`src/rtl/memacc_pkg.sv`:
```
`default_nettype none
// +----------------------------------------------------------------------+
// | memacc_pkg: shared types and lane helpers for the MEM-stage access   |
// | controller.                                 Revision: 1.0            |
// +----------------------------------------------------------------------+
package memacc_pkg;

  typedef enum logic [2:0] {
    ST_IDLE  = 3'd0,
    ST_RREQ  = 3'd1,
    ST_RDATA = 3'd2,
    ST_WREQ  = 3'd3,
    ST_WACK  = 3'd4
  } state_e;

  localparam logic [1:0] SZ_B = 2'd0;
  localparam logic [1:0] SZ_H = 2'd1;
  localparam logic [1:0] SZ_W = 2'd2;
  localparam logic [1:0] SZ_X = 2'd3;

  function automatic logic [3:0] be_gen(input logic [1:0] size, input logic [1:0] a);
    case (size)
      SZ_B:    be_gen = 4'b0001 << a;
      SZ_H:    be_gen = 4'b0011 << {a[1], 1'b0};
      SZ_W:    be_gen = 4'hF;
      default: be_gen = 4'h0;
    endcase
  endfunction

  function automatic logic is_legal(input logic [1:0] size, input logic [1:0] a);
    case (size)
      SZ_B:    is_legal = 1'b1;
      SZ_H:    is_legal = ~a[0];
      SZ_W:    is_legal = (a == 2'b00);
      default: is_legal = 1'b0;
    endcase
  endfunction

  // Input is already shifted down so the addressed byte sits in lane 0.
  function automatic logic [31:0] load_extend(input logic [31:0] d, input logic [1:0] size,
                                              input logic uns);
    case (size)
      SZ_B:    load_extend = uns ? {24'h0, d[7:0]}  : {{24{d[7]}}, d[7:0]};
      SZ_H:    load_extend = uns ? {16'h0, d[15:0]} : {{16{d[15]}}, d[15:0]};
      default: load_extend = d;
    endcase
  endfunction

endpackage
`default_nettype wire

```
`src/rtl/memacc_lsu_fmt.sv`:
```
`default_nettype none
// +----------------------------------------------------------------------+
// | memacc_lsu_fmt: byte-enable / store lane shift and load extraction.  |
// |                                             Revision: 1.0            |
// +----------------------------------------------------------------------+
module memacc_lsu_fmt
  import memacc_pkg::*;
(
  input  logic [1:0]  st_addr_lo,
  input  logic [1:0]  st_size,
  input  logic [31:0] st_wdata,
  output logic [3:0]  st_be,
  output logic [31:0] st_wdata_sh,
  input  logic [1:0]  ld_addr_lo,
  input  logic [1:0]  ld_size,
  input  logic        ld_unsigned,
  input  logic [31:0] ld_rdata,
  output logic [31:0] ld_data
);

  always_comb begin
    st_be       = be_gen(st_size, st_addr_lo);
    st_wdata_sh = st_wdata << {st_addr_lo, 3'b000};
    ld_data     = load_extend(ld_rdata >> {ld_addr_lo, 3'b000}, ld_size, ld_unsigned);
  end

endmodule
`default_nettype wire

```
`src/rtl/memacc_ctrl.sv`:
```
`default_nettype none
// +----------------------------------------------------------------------+
// | memacc_ctrl: one-outstanding data-RAM access sequencer with posted   |
// | stores and pipeline stall generation.       Revision: 1.0            |
// +----------------------------------------------------------------------+
module memacc_ctrl
  import memacc_pkg::*;
#(
  parameter int unsigned TIMEOUT = 15
) (
  input  logic        clk,
  input  logic        cpurst,
  input  logic        exe_load,
  input  logic        exe_store,
  input  logic [31:0] exe_addr,
  input  logic [1:0]  exe_size,
  input  logic        exe_unsigned,
  input  logic [31:0] exe_wdata,
  output logic        ram_req,
  output logic        ram_we,
  output logic [31:0] ram_addr,
  output logic [3:0]  ram_be,
  output logic [31:0] ram_wdata,
  input  logic        ram_gnt,
  input  logic        ram_rvalid,
  input  logic [31:0] ram_rdata,
  output logic [31:0] load_data,
  output logic        load_valid,
  output logic        mem_stall,
  output logic        readram_stall,
  output logic        exe_store_load_conflict,
  output logic        misalign,
  output logic        bus_fault
);

  localparam int unsigned CNT_W = $clog2(TIMEOUT + 1);

  state_e             state_q, state_d;
  logic [CNT_W-1:0]   cnt_q, cnt_d;
  logic [31:0]        addr_q, addr_d;
  logic [1:0]         size_q, size_d;
  logic               uns_q, uns_d;
  logic [3:0]         be_q, be_d;
  logic [31:0]        wdata_q, wdata_d;
  logic [31:0]        load_data_q, load_data_d;
  logic               load_valid_q, load_valid_d;
  logic               misalign_q, misalign_d;
  logic               bus_fault_q, bus_fault_d;

  logic [3:0]         fmt_be;
  logic [31:0]        fmt_wdata;
  logic [31:0]        fmt_ld_data;
  logic               timed_out;
  logic               store_side;

  memacc_lsu_fmt u_fmt (
    .st_addr_lo  (exe_addr[1:0]),
    .st_size     (exe_size),
    .st_wdata    (exe_wdata),
    .st_be       (fmt_be),
    .st_wdata_sh (fmt_wdata),
    .ld_addr_lo  (addr_q[1:0]),
    .ld_size     (size_q),
    .ld_unsigned (uns_q),
    .ld_rdata    (ram_rdata),
    .ld_data     (fmt_ld_data)
  );

  always_ff @(posedge clk) begin
    if (cpurst) begin
      state_q      <= ST_IDLE;
      cnt_q        <= '0;
      addr_q       <= '0;
      size_q       <= SZ_B;
      uns_q        <= 1'b0;
      be_q         <= '0;
      wdata_q      <= '0;
      load_data_q  <= '0;
      load_valid_q <= 1'b0;
      misalign_q   <= 1'b0;
      bus_fault_q  <= 1'b0;
    end else begin
      state_q      <= state_d;
      cnt_q        <= cnt_d;
      addr_q       <= addr_d;
      size_q       <= size_d;
      uns_q        <= uns_d;
      be_q         <= be_d;
      wdata_q      <= wdata_d;
      load_data_q  <= load_data_d;
      load_valid_q <= load_valid_d;
      misalign_q   <= misalign_d;
      bus_fault_q  <= bus_fault_d;
    end
  end

  // Valid has priority over the timeout when both land on the same cycle.
  assign timed_out = (cnt_q == CNT_W'(TIMEOUT - 1));

  always_comb begin
    state_d      = state_q;
    cnt_d        = cnt_q;
    addr_d       = addr_q;
    size_d       = size_q;
    uns_d        = uns_q;
    be_d         = be_q;
    wdata_d      = wdata_q;
    load_data_d  = '0;
    load_valid_d = 1'b0;
    misalign_d   = 1'b0;
    bus_fault_d  = 1'b0;
    case (state_q)
      ST_IDLE: begin
        if (exe_store || exe_load) begin
          if (!is_legal(exe_size, exe_addr[1:0])) begin
            misalign_d = 1'b1;
          end else begin
            addr_d  = exe_addr;
            size_d  = exe_size;
            uns_d   = exe_unsigned;
            be_d    = fmt_be;
            wdata_d = fmt_wdata;
            state_d = exe_store ? ST_WREQ : ST_RREQ;
          end
        end
      end
      ST_RREQ: begin
        if (ram_gnt) begin
          state_d = ST_RDATA;
          cnt_d   = '0;
        end
      end
      ST_WREQ: begin
        if (ram_gnt) begin
          state_d = ST_WACK;
          cnt_d   = '0;
        end
      end
      ST_RDATA: begin
        if (ram_rvalid) begin
          load_valid_d = 1'b1;
          load_data_d  = fmt_ld_data;
          state_d      = ST_IDLE;
        end else if (timed_out) begin
          load_valid_d = 1'b1;
          bus_fault_d  = 1'b1;
          state_d      = ST_IDLE;
        end else begin
          cnt_d = cnt_q + 1'b1;
        end
      end
      ST_WACK: begin
        if (ram_rvalid) begin
          state_d = ST_IDLE;
        end else if (timed_out) begin
          bus_fault_d = 1'b1;
          state_d     = ST_IDLE;
        end else begin
          cnt_d = cnt_q + 1'b1;
        end
      end
      default: state_d = ST_IDLE;
    endcase
  end

  always_comb begin
    store_side              = (state_q == ST_WREQ) || (state_q == ST_WACK);
    ram_req                 = (state_q == ST_RREQ) || (state_q == ST_WREQ);
    ram_we                  = (state_q == ST_WREQ);
    ram_addr                = ram_req ? {addr_q[31:2], 2'b00} : '0;
    ram_be                  = ram_req ? be_q : '0;
    ram_wdata               = ram_we ? wdata_q : '0;
    readram_stall           = (state_q == ST_RREQ) || (state_q == ST_RDATA);
    // A simultaneous store decodes as a store, so it never counts as a conflicting load.
    exe_store_load_conflict = store_side && exe_load && !exe_store &&
                              (exe_addr[31:2] == addr_q[31:2]);
    mem_stall               = store_side && (exe_store || (exe_load && !exe_store_load_conflict));
    load_data               = load_data_q;
    load_valid              = load_valid_q;
    misalign                = misalign_q;
    bus_fault               = bus_fault_q;
  end

endmodule
`default_nettype wire

```
`config.mk`:
```
export PLATFORM = ihp-sg13g2
export DESIGN_NAME = memacc_ctrl
export DESIGN_NICKNAME = d
export VERILOG_FILES = /design/src/rtl/memacc_pkg.sv /design/src/rtl/memacc_lsu_fmt.sv /design/src/rtl/memacc_ctrl.sv
export SDC_FILE = /design/constraint.sdc
export NUM_CORES = 1
export LEC_CHECK = 0
export ABC_AREA = 1
export BUFFER_PORTS_ARGS = -buffer_cell sg13g2_buf_4
export CAP_MARGIN = 20
export CELL_PAD_IN_SITES_DETAIL_PLACEMENT = 2
export CELL_PAD_IN_SITES_GLOBAL_PLACEMENT = 2
export CORE_UTILIZATION = 30
export CTS_BUF_LIST = sg13g2_buf_16
export DETAILED_ROUTE_END_ITERATION = 10
export GPL_TIMING_DRIVEN = 0
export MAX_ROUTING_LAYER = Metal4
export PLACE_DENSITY = 0.76
export SYNTH_ARGS = -nofsm -noshare
export SYNTH_HDL_FRONTEND = slang
export SYNTH_SLANG_ARGS = --single-unit
```
`constraint.sdc`:
```
create_clock -name clk -period 1.09 [get_ports clk]
set_clock_uncertainty 0.15 [all_clocks]
set_input_delay 0.109 -clock clk [delete_from_list [all_inputs] [get_ports clk]]
set_output_delay 0.109 -clock clk [all_outputs]
set_load 0.005 [all_outputs]
```
==> flow_metrics.env, run 1 <==
export IMPL_status="complete, but fails checks"
export IMPL_violations="max-fanout violations, negative setup slack"
export IMPL_final_antenna_net_count=0
export IMPL_syn_area_per_cell_um2=14.1
export IMPL_cts_sinks=113
export IMPL_setup_viol=184
export IMPL_viasPerCell=6.33
export IMPL_track_usage_pct=18.6
export IMPL_start_util_pct=30.8
export IMPL_nets=1598
export IMPL_cp_arrival_ns=1.40
export IMPL_fin_crit_sh_pct=153
export IMPL_startpoint_type="flip-flop"
export IMPL_comb_power_share_pct=25.9
export IMPL_clkPwrFrac_pct=43.4
export IMPL_fill_cells=2135
export IMPL_hold_viol=0
export IMPL_place_ws_ns=-1.21
export IMPL_die_w_um=237
export IMPL_clock_fmax_mhz=601
export IMPL_ys_warn_count=1
export IMPL_synth_top_flop_cell="dfrbpq_1"
export IMPL_cts_made_buffers=49
export IMPL_syn_to_final_growth_pct=107
export IMPL_routed_wl_metal3_um=25600
export IMPL_antenna_found_initial=0
export IMPL_ys_ff_latch=113
export IMPL_clockBufferDepth=3
export IMPL_slew_headroom_pct=85.9
export IMPL_cts_tree="done"
export IMPL_wire_per_inst_um=46.2
export IMPL_drv_slew=0
export IMPL_dpl_cell_area_um2=16400
export IMPL_path_clk_slew_ns=0.02
export IMPL_finalWorstSetupSlack_ns=-0.574
export IMPL_cp_max_fo=3
export IMPL_synth_cells=864
export IMPL_hp_class="in2reg"
export IMPL_p_seq_share_pct=30.7
export IMPL_die_area_um2=56000
export IMPL_layout_commonest_cell="buf_4"
export IMPL_grt_pass1_wl_um=82600
export IMPL_final_layout_size_suffix_gt1_share_pct=42.6
export IMPL_drv_cap=0
export IMPL_powerDensity_nw_per_um2=832
export IMPL_path_cells="inv_2 > nand2_1 > nand2_1 > nor2_1 > nand3b_1 > nor2_1 > nand3_1 > nor2_2 > buf_8"
export IMPL_rsz0062_at_grt="true"
export IMPL_p_int_uw=15700
export IMPL_hpwlAfterDp_um=33900
export IMPL_drt_wl_total_um=69500
export IMPL_finalPower_uw=21000
export IMPL_grt_pass1_vias=9424
export IMPL_drtPass1Iterations=5
export IMPL_p_switching_uw=5310
export IMPL_die_h_um=237
export IMPL_antenna_cells=0
export IMPL_period_minus_slack_ns=1.66
export IMPL_first_iter_violations=835
export IMPL_fin_setup_tns_ns=-71.95
export IMPL_route_metal4_wl_um=4910
export IMPL_worst_setup_path_end_kind="output pin"
export IMPL_grt_ovfl_total=0
export IMPL_required_ns=0.83
export IMPL_drv_fanout=1
export IMPL_ir_drop_mv=29.1
export IMPL_grt_max_degree=17
export IMPL_cpPeakStageDelay_ns=0.21
export IMPL_synth_area_um2=12200
export IMPL_mostFrequentLayoutCells="buf_4, buf_16, tiehi"
export IMPL_swShare_pct=25.3
export IMPL_io_buffers=209
export IMPL_row_count=52
export IMPL_drc=0
export IMPL_cp_slowest_cell="dfrbpq_1"
export IMPL_tapCellCount=0
export IMPL_p_leak_uw=1.20
export IMPL_seq_area_frac_synth_pct=45.4
export IMPL_routabilityCongestion=0.674
export IMPL_ios=213
export IMPL_vias=9526
export IMPL_worst_slew_pin_slew_ns=0.354
export IMPL_htreeDepth=5
export IMPL_ys_types=32
export IMPL_design_core_area_um2=39500
export IMPL_wl_metal2_um=39000
export IMPL_worstSetupPathType="reg2out"
export IMPL_clockRootBuffer="buf_16"
export IMPL_fin_util_pct=63.9
export IMPL_clk_latency_ns=0.30
export IMPL_design_area_um2=25300
Yosys cell counts (2+ instances only):
library cell	n	area share, %
a21oi_1	111	8.3
a221oi_1	8	0.95
a22oi_1	4	0.36
and2_1	9	0.67
buf_1	32	1.9
buf_2	10	0.74
buf_4	5	0.60
buf_8	7	1.4
dfrbpq_1	113	45
inv_1	63	2.8
mux2_1	22	3.3
nand2_1	123	7.3
nand2_2	4	0.36
nand2b_1	12	0.89
nand3_1	22	1.6
nand3b_1	4	0.42
nand4_1	2	0.18
nor2_1	125	7.4
nor2_2	7	0.63
nor2b_1	52	3.9
nor2b_2	9	0.94
nor3_1	23	1.7
nor4_1	2	0.18
o21ai_1	76	5.7
xnor2_1	4	0.48
xor2_1	9	1.1
routing by layer:
metal,global-route usage (%),vias up,share of wire [%]
Metal3,18.6,501,37
Metal5,-,-,0
Metal4,0.744,0,7.1
Metal2,36.3,4938,56
Metal1,-,4087,-
worst paths after layout:
kind                                               from                 endpoint  slack, ns  depth (start not counted)
worst max-delay path            addr_q[13]$_SDFFE_PP0P_  exe_store_load_conflict      -0.57                          9
worst min-delay path                        exe_size[1]      misalign$_SDFF_PP0_       0.01                          4
worst max register to register  state_q[2]$_SDFFE_PP0P_       uns_q$_SDFFE_PP0P_      -0.57                         11
worst min register to register    cnt_q[1]$_SDFFE_PP0P_    cnt_q[1]$_SDFFE_PP0P_       0.16                          2
critical path: cells and delay by family (launching register included):
kind                   cells  cell delay, ns
buffers and inverters      2            0.17
flip-flops                 1            0.21
AND/OR/NAND/NOR            7            0.73
state kept, by name, indices dropped and copies added, names as in the netlist:
name and count:
cnt_q 4, load_valid 1, bus_fault 1, size_q 2, load_data 32, uns_q 1
wdata_q 32, be_q 4, misalign 1, state_q 3, addr_q 32
kinds of logic (layout without fill, tap and decap cells):
family | count (synthesis) | in the layout | synth area share, %
AOI/OAI and AO/OA | 200 | 200 | 15.3
xor gates and xnor gates | 13 | 13 | 1.55
buffers and inverters | 119 | 648 | 7.94
DFF | 113 | 113 | 45.4
muxes | 22 | 22 | 3.28
other | 2 | 115 | 0.119
and+or+nand+nor | 395 | 395 | 26.4
metrics by stage:
| stage | hold slack [ns] | cells |
|---|---|---|
| after global routing | -0.0316 | 1506 |
| after global placement | 0.142 | 1186 |
| after CTS | -0.00280 | 1479 |
| after floorplan | 0.0794 | 977 |
| final | 0.0106 | 1506 |
| after detailed placement | 0.147 | 1237 |
timing repair:
action | 4_1_cts | 5_1_grt
pin swaps | 50 | 74
setup endpoints to repair | 181 | 184
resized for setup | 378 | 212
endpoints found under the hold margin | 89 | 2
hold buffers | 98 | 1
setup buffers | 90 | 53
area by class of cell:
class,instances,area (um2),area share (%)
timing repair buffer,474,8600,34.1
multi-input combinational,630,6530,25.9
sequential,113,5550,22.0
clock buffer,49,2220,8.80
buffer,46,983,3.89
tie,115,835,3.30
inverter,64,448,1.77
clock inverter,15,81.6,0.323
power by group through the flow:
stage / clock network [uW] / registers (uW) / logic [uW]
3_5_place_dp: 0 / 6390 / 2490
3_3_place_gp: 0 / 6380 / 2320
5_1_grt: 9380 / 6470 / 5680
4_1_cts: 8820 / 6370 / 4230
2_1_floorplan: 0 / 6340 / 1430
6_report: 9120 / 6450 / 5440
No activity file was read; power rests on OpenSTA's default activity.
==> inputs of run 2 (changes only) <==
--- a/config.mk
+++ b/config.mk
@@ -6,13 +6,14 @@
 export NUM_CORES = 1
 export LEC_CHECK = 0
 export ABC_AREA = 1
-export BUFFER_PORTS_ARGS = -buffer_cell sg13g2_buf_4
+export BUFFER_PORTS_ARGS = -buffer_cell sg13g2_buf_2
 export CAP_MARGIN = 20
 export CELL_PAD_IN_SITES_DETAIL_PLACEMENT = 2
 export CELL_PAD_IN_SITES_GLOBAL_PLACEMENT = 2
 export CORE_UTILIZATION = 30
-export CTS_BUF_LIST = sg13g2_buf_16
+export CTS_BUF_LIST = sg13g2_buf_4 sg13g2_buf_8 sg13g2_buf_16
 export DETAILED_ROUTE_END_ITERATION = 10
+export GPL_ROUTABILITY_DRIVEN = 1
 export GPL_TIMING_DRIVEN = 0
 export MAX_ROUTING_LAYER = Metal4
 export PLACE_DENSITY = 0.76
==> flow_metrics.env, run 2 (same netlist as run 1, synthesis figures left out) <==
export IMPL_fill_cells=2298
export IMPL_slew_headroom_pct=85.5
export IMPL_grt_pass1_vias=9432
export IMPL_drtPass1Iterations=5
export IMPL_clock_fmax_mhz=529
export IMPL_final_cells=1537
export IMPL_vias=9464
export IMPL_row_count=52
export IMPL_worstSetupPathType="reg2out"
export IMPL_drv_slew=0
export IMPL_finalPower_uw=18400
export IMPL_die_w_um=237
export IMPL_setup_viol=184
export IMPL_powerDensity_nw_per_um2=784
export IMPL_fin_crit_sh_pct=173
export IMPL_drt_wl_total_um=68100
export IMPL_syn_to_final_growth_pct=92.9
export IMPL_hp_start="exe_load"
export IMPL_violations="negative hold slack, max-fanout violations, negative setup slack"
export IMPL_fin_setup_tns_ns=-83.93
export IMPL_hpwlAfterDp_um=33700
export IMPL_reg2reg_depth=12
export IMPL_place_inst=1237
export IMPL_final_antenna_net_count=0
export IMPL_mostFrequentLayoutCells="buf_2, tiehi, dlygate4sd3_1"
export IMPL_period_minus_slack_ns=1.89
export IMPL_highest_layer="Metal4"
export IMPL_die_h_um=237
export IMPL_path_clk_slew_ns=0.03
export IMPL_hold_depth=3
export IMPL_startpoint_type="flip-flop"
export IMPL_ir_drop_mv=35.1
export IMPL_design_core_area_um2=39500
export IMPL_clockBufferDepth=3
export IMPL_routabilityCongestion=0.674
export IMPL_route_metal4_wl_um=4420
export IMPL_cts_sinks=113
export IMPL_viasPerCell=6.16
export IMPL_antenna_cells=0
export IMPL_track_usage_pct=18.9
export IMPL_nets=1629
export IMPL_ios=213
export IMPL_clk_latency_ns=0.38
export IMPL_whs_ns=-0.119
export IMPL_hold_viol=1
export IMPL_place_ws_ns=-1.20
export IMPL_hp_class="in2reg"
export IMPL_status="complete, but fails checks"
export IMPL_worst_slew_pin_slew_ns=0.362
export IMPL_first_iter_violations=732
export IMPL_antenna_found_initial=0
export IMPL_drv_fanout=1
export IMPL_routed_wl_metal3_um=24600
export IMPL_p_leak_uw=1.23
export IMPL_required_ns=0.83
export IMPL_hold_buffers=111
export IMPL_grt_max_degree=17
export IMPL_drv_cap=0
export IMPL_final_layout_size_suffix_gt1_share_pct=43.1
export IMPL_r2r_start="state_q[2]$_SDFFE_PP0P_"
export IMPL_wire_per_inst_um=44.3
export IMPL_fin_util_pct=59.5
export IMPL_cp_startpoint="addr_q[2]$_SDFFE_PP0P_"
export IMPL_worst_setup_path_end_kind="output pin"
export IMPL_cts_tree="done"
export IMPL_cts_made_buffers=49
export IMPL_clockRootBuffer="buf_8"
export IMPL_layout_commonest_cell="buf_2"
export IMPL_rsz0062_at_grt="true"
export IMPL_io_buffers=209
export IMPL_htreeDepth=5
export IMPL_wl_metal2_um=39100
export IMPL_start_util_pct=30.8
export IMPL_grt_pass1_wl_um=83700
export IMPL_cp_max_fo=3
export IMPL_finalWorstSetupSlack_ns=-0.801
export IMPL_drc=0
export IMPL_die_area_um2=56000
export IMPL_tapCellCount=0
export IMPL_cp_arrival_ns=1.63
export IMPL_grt_ovfl_total=0
## run 2: worst max-delay path, stage by stage, from the launching register on
cell	delay, ns
dfrbpq_1	0.21
inv_1	0.15
nand2_2	0.11
o21ai_1	0.07
nor2_1	0.11
nand2_1	0.14
nor3_2	0.14
nor2b_2	0.17
nor2b_2	0.06
buf_2	0.08
## run 2: per-stage QoR
step                instance area [um2]  hold WS [ns]
floorplan                         13000        0.0794
global placement                  14900         0.142
detailed placement                15300         0.144
CTS                               22300        -0.110
global route                      23500        -0.156
finish                            23500        -0.119
## run 2: final cells by class
class / count / area, um2 / area share [%]
buffer: 43 / 816 / 3.47
clock buffer: 49 / 1500 / 6.40
clock inverter: 15 / 81.6 / 0.347
inverter: 64 / 432 / 1.84
multi-input combinational: 630 / 6640 / 28.2
sequential: 113 / 5560 / 23.6
tie: 115 / 835 / 3.55
timing repair buffer: 508 / 7640 / 32.5
## run 2: where the power goes
part,total [uW],internal (uW),switching [uW]
clock network,6640,4400,2230
registers,6440,6200,238
logic,5360,2840,2510
## run 2: worst paths after layout
kind	slack (ns)	to
max reg2reg	-0.58	addr_q[21]$_SDFFE_PP0P_
min	-0.12	misalign$_SDFF_PP0_
min reg2reg	0.15	wdata_q[9]$_SDFFE_PP0P_
max	-0.80	mem_stall
## run 2: repair_timing
item                                   4_1_cts  5_1_grt
gates cloned                                 0        0
setup buffers                              104       82
resized for setup                          385      217
setup endpoints to repair                  181      184
endpoints found under the hold margin      111        1
pin swaps                                   50       74
## run 2: routing by layer
layer | track usage, % | vias to the layer above
Metal4 | 0.667 | 0
Metal2 | 37.6 | 4895
Metal1 | - | 4133
Metal3 | 18.5 | 436
Metal5 | - | -
==> inputs of run 3 (changes only) <==
--- a/config.mk
+++ b/config.mk
@@ -17,6 +17,7 @@
 export GPL_TIMING_DRIVEN = 0
 export MAX_ROUTING_LAYER = Metal4
 export PLACE_DENSITY = 0.76
+export REMOVE_ABC_BUFFERS = 1
 export SYNTH_ARGS = -nofsm -noshare
 export SYNTH_HDL_FRONTEND = slang
 export SYNTH_SLANG_ARGS = --single-unit
==> flow_metrics.env, run 3 (same netlist as run 1, synthesis figures left out) <==
export IMPL_clkPwrFrac_pct=37.0
export IMPL_rsz0062_at_grt="true"
export IMPL_start_util_pct=30.8
export IMPL_die_area_um2=56000
export IMPL_setup_viol=184
export IMPL_grt_pass1_wl_um=74400
export IMPL_drv_slew=0
export IMPL_final_cells=1512
export IMPL_clockBufferDepth=3
export IMPL_violations="max-fanout violations, negative setup slack"
export IMPL_p_seq_share_pct=36.8
export IMPL_fill_cells=2351
export IMPL_wire_per_inst_um=37.1
export IMPL_htreeDepth=5
export IMPL_cp_arrival_ns=1.52
export IMPL_cp_max_fo=3
export IMPL_drt_wl_total_um=56100
export IMPL_io_buffers=210
export IMPL_required_ns=0.83
export IMPL_hpwlAfterDp_um=31000
export IMPL_vias=8609
export IMPL_antenna_found_initial=0
export IMPL_p_leak_uw=1.28
export IMPL_tapCellCount=0
export IMPL_drtPass1Iterations=4
export IMPL_ir_drop_mv=24.2
export IMPL_fin_crit_sh_pct=164
export IMPL_final_layout_size_suffix_gt1_share_pct=36.4
export IMPL_clockRootBuffer="buf_8"
export IMPL_route_metal4_wl_um=2100
export IMPL_mostFrequentLayoutCells="buf_2, tiehi, dfrbpq_1"
export IMPL_p_switching_uw=4280
export IMPL_grt_ovfl_total=0
export IMPL_grt_pass1_vias=9123
export IMPL_row_count=52
export IMPL_finalWorstSetupSlack_ns=-0.693
export IMPL_worst_slew_pin_slew_ns=0.337
export IMPL_path_clk_slew_ns=0.03
export IMPL_place_inst=1217
export IMPL_worst_setup_path_end_kind="output pin"
export IMPL_startpoint_type="flip-flop"
export IMPL_die_h_um=237
export IMPL_design_core_area_um2=39500
export IMPL_worstSetupPathType="reg2out"
export IMPL_antenna_cells=0
export IMPL_clk_latency_ns=0.38
export IMPL_wl_metal2_um=31900
export IMPL_comb_power_share_pct=26.2
export IMPL_die_w_um=237
export IMPL_hp_class="in2reg"
export IMPL_drv_cap=0
export IMPL_routed_wl_metal3_um=22100
export IMPL_finalPower_uw=17400
export IMPL_syn_to_final_growth_pct=83.6
export IMPL_drv_fanout=1
export IMPL_swShare_pct=24.7
export IMPL_p_int_uw=13100
export IMPL_nets=1604
export IMPL_cts_sinks=113
export IMPL_period_minus_slack_ns=1.78
export IMPL_drc=0
export IMPL_cts_made_buffers=49
export IMPL_track_usage_pct=16.4
export IMPL_hold_viol=0
export IMPL_first_iter_violations=583
export IMPL_ios=213
export IMPL_routabilityCongestion=0.675
export IMPL_grt_max_degree=17
export IMPL_clock_fmax_mhz=561
export IMPL_slew_headroom_pct=86.5
export IMPL_status="complete, but fails checks"
export IMPL_cts_tree="done"
export IMPL_layout_commonest_cell="buf_2"
export IMPL_viasPerCell=5.69
export IMPL_final_antenna_net_count=0
export IMPL_powerDensity_nw_per_um2=776
run 3: cell count changes in the layout (fill, tap and decap cells not counted), sizes merged:
cell	previous run	this run
buf	489	472
dlygate4sd3	110	103
dlygate4sd2	1	0
run 3: path summary, 6_finish.rpt:
| check | end | slack, ns | startpoint | cells after the start |
|---|---|---|---|---|
| worst min register to register | uns_q$_SDFFE_PP0P_ | 0.16 | uns_q$_SDFFE_PP0P_ | 2 |
| worst max-delay path | readram_stall | -0.69 | state_q[2]$_SDFFE_PP0P_ | 11 |
| worst max register to register | state_q[2]$_SDFFE_PP0P_ | -0.68 | state_q[2]$_SDFFE_PP0P_ | 16 |
| worst min-delay path | wdata_q[12]$_SDFFE_PP0P_ | 0.04 | exe_addr[1] | 5 |
run 3: what timing repair did:
item	CTS	global route
setup endpoints to repair	181	184
hold buffers	103	0
hold endpoints to repair	113	0
cloned	0	0
pin swaps	34	41
setup buffers	107	57
gates resized for setup	335	138
run 3: metrics by stage:
step | setup WS, ns | TNS (ns) | util (%) | cell area (um2) | hold WS, ns
2_1_floorplan | -1.67 | -144.62 | - | 12400 | 0.0117
3_3_place_gp | -3.48 | -378.91 | 36.2 | 14300 | 0.140
3_5_place_dp | -1.36 | -128.34 | 37.7 | 14900 | 0.145
4_1_cts | -0.581 | -61.98 | 54.1 | 21400 | 0.00769
5_1_grt | -0.789 | -100.63 | 56.6 | 22400 | 0.0591
6_report | -0.693 | -88.42 | 56.6 | 22400 | 0.0438
run 3: final cells by class:
cell class / count / area [um2] / share of cell area, %
multi-input combinational: 630 / 6280 / 28.1
inverter: 64 / 423 / 1.89
clock inverter: 15 / 81.6 / 0.365
clock buffer: 49 / 1500 / 6.72
sequential: 113 / 5540 / 24.8
timing repair buffer: 526 / 7710 / 34.4
tie: 115 / 835 / 3.73
run 3: power groups by stage:
stage / logic, uW / registers [uW] / clock network, uW
after CTS: 3800 / 6350 / 6290
after floorplan: 1210 / 6370 / 0
after global routing: 4830 / 6420 / 6700
final: 4550 / 6390 / 6430
after detailed placement: 2130 / 6380 / 0
after global placement: 1930 / 6420 / 0
run 3: metal layers:
| layer | GRT usage [%] | up-vias | share of wire [%] |
|---|---|---|---|
| Metal1 | - | 4082 | - |
| Metal4 | 0.473 | 0 | 3.7 |
| Metal5 | - | - | 0 |
| Metal3 | 17.4 | 238 | 39 |
| Metal2 | 31.1 | 4289 | 57 |
run 3: worst max-delay path, cell delays in order, from the launching register on:
cell      delay, ns
dfrbpq_2       0.21
inv_4          0.04
nand2_2        0.08
buf_8          0.10
buf_16         0.07
buf_1          0.10
buf_16         0.09
buf_16         0.07
buf_16         0.07
buf_16         0.07
o21ai_1        0.13
buf_2          0.12
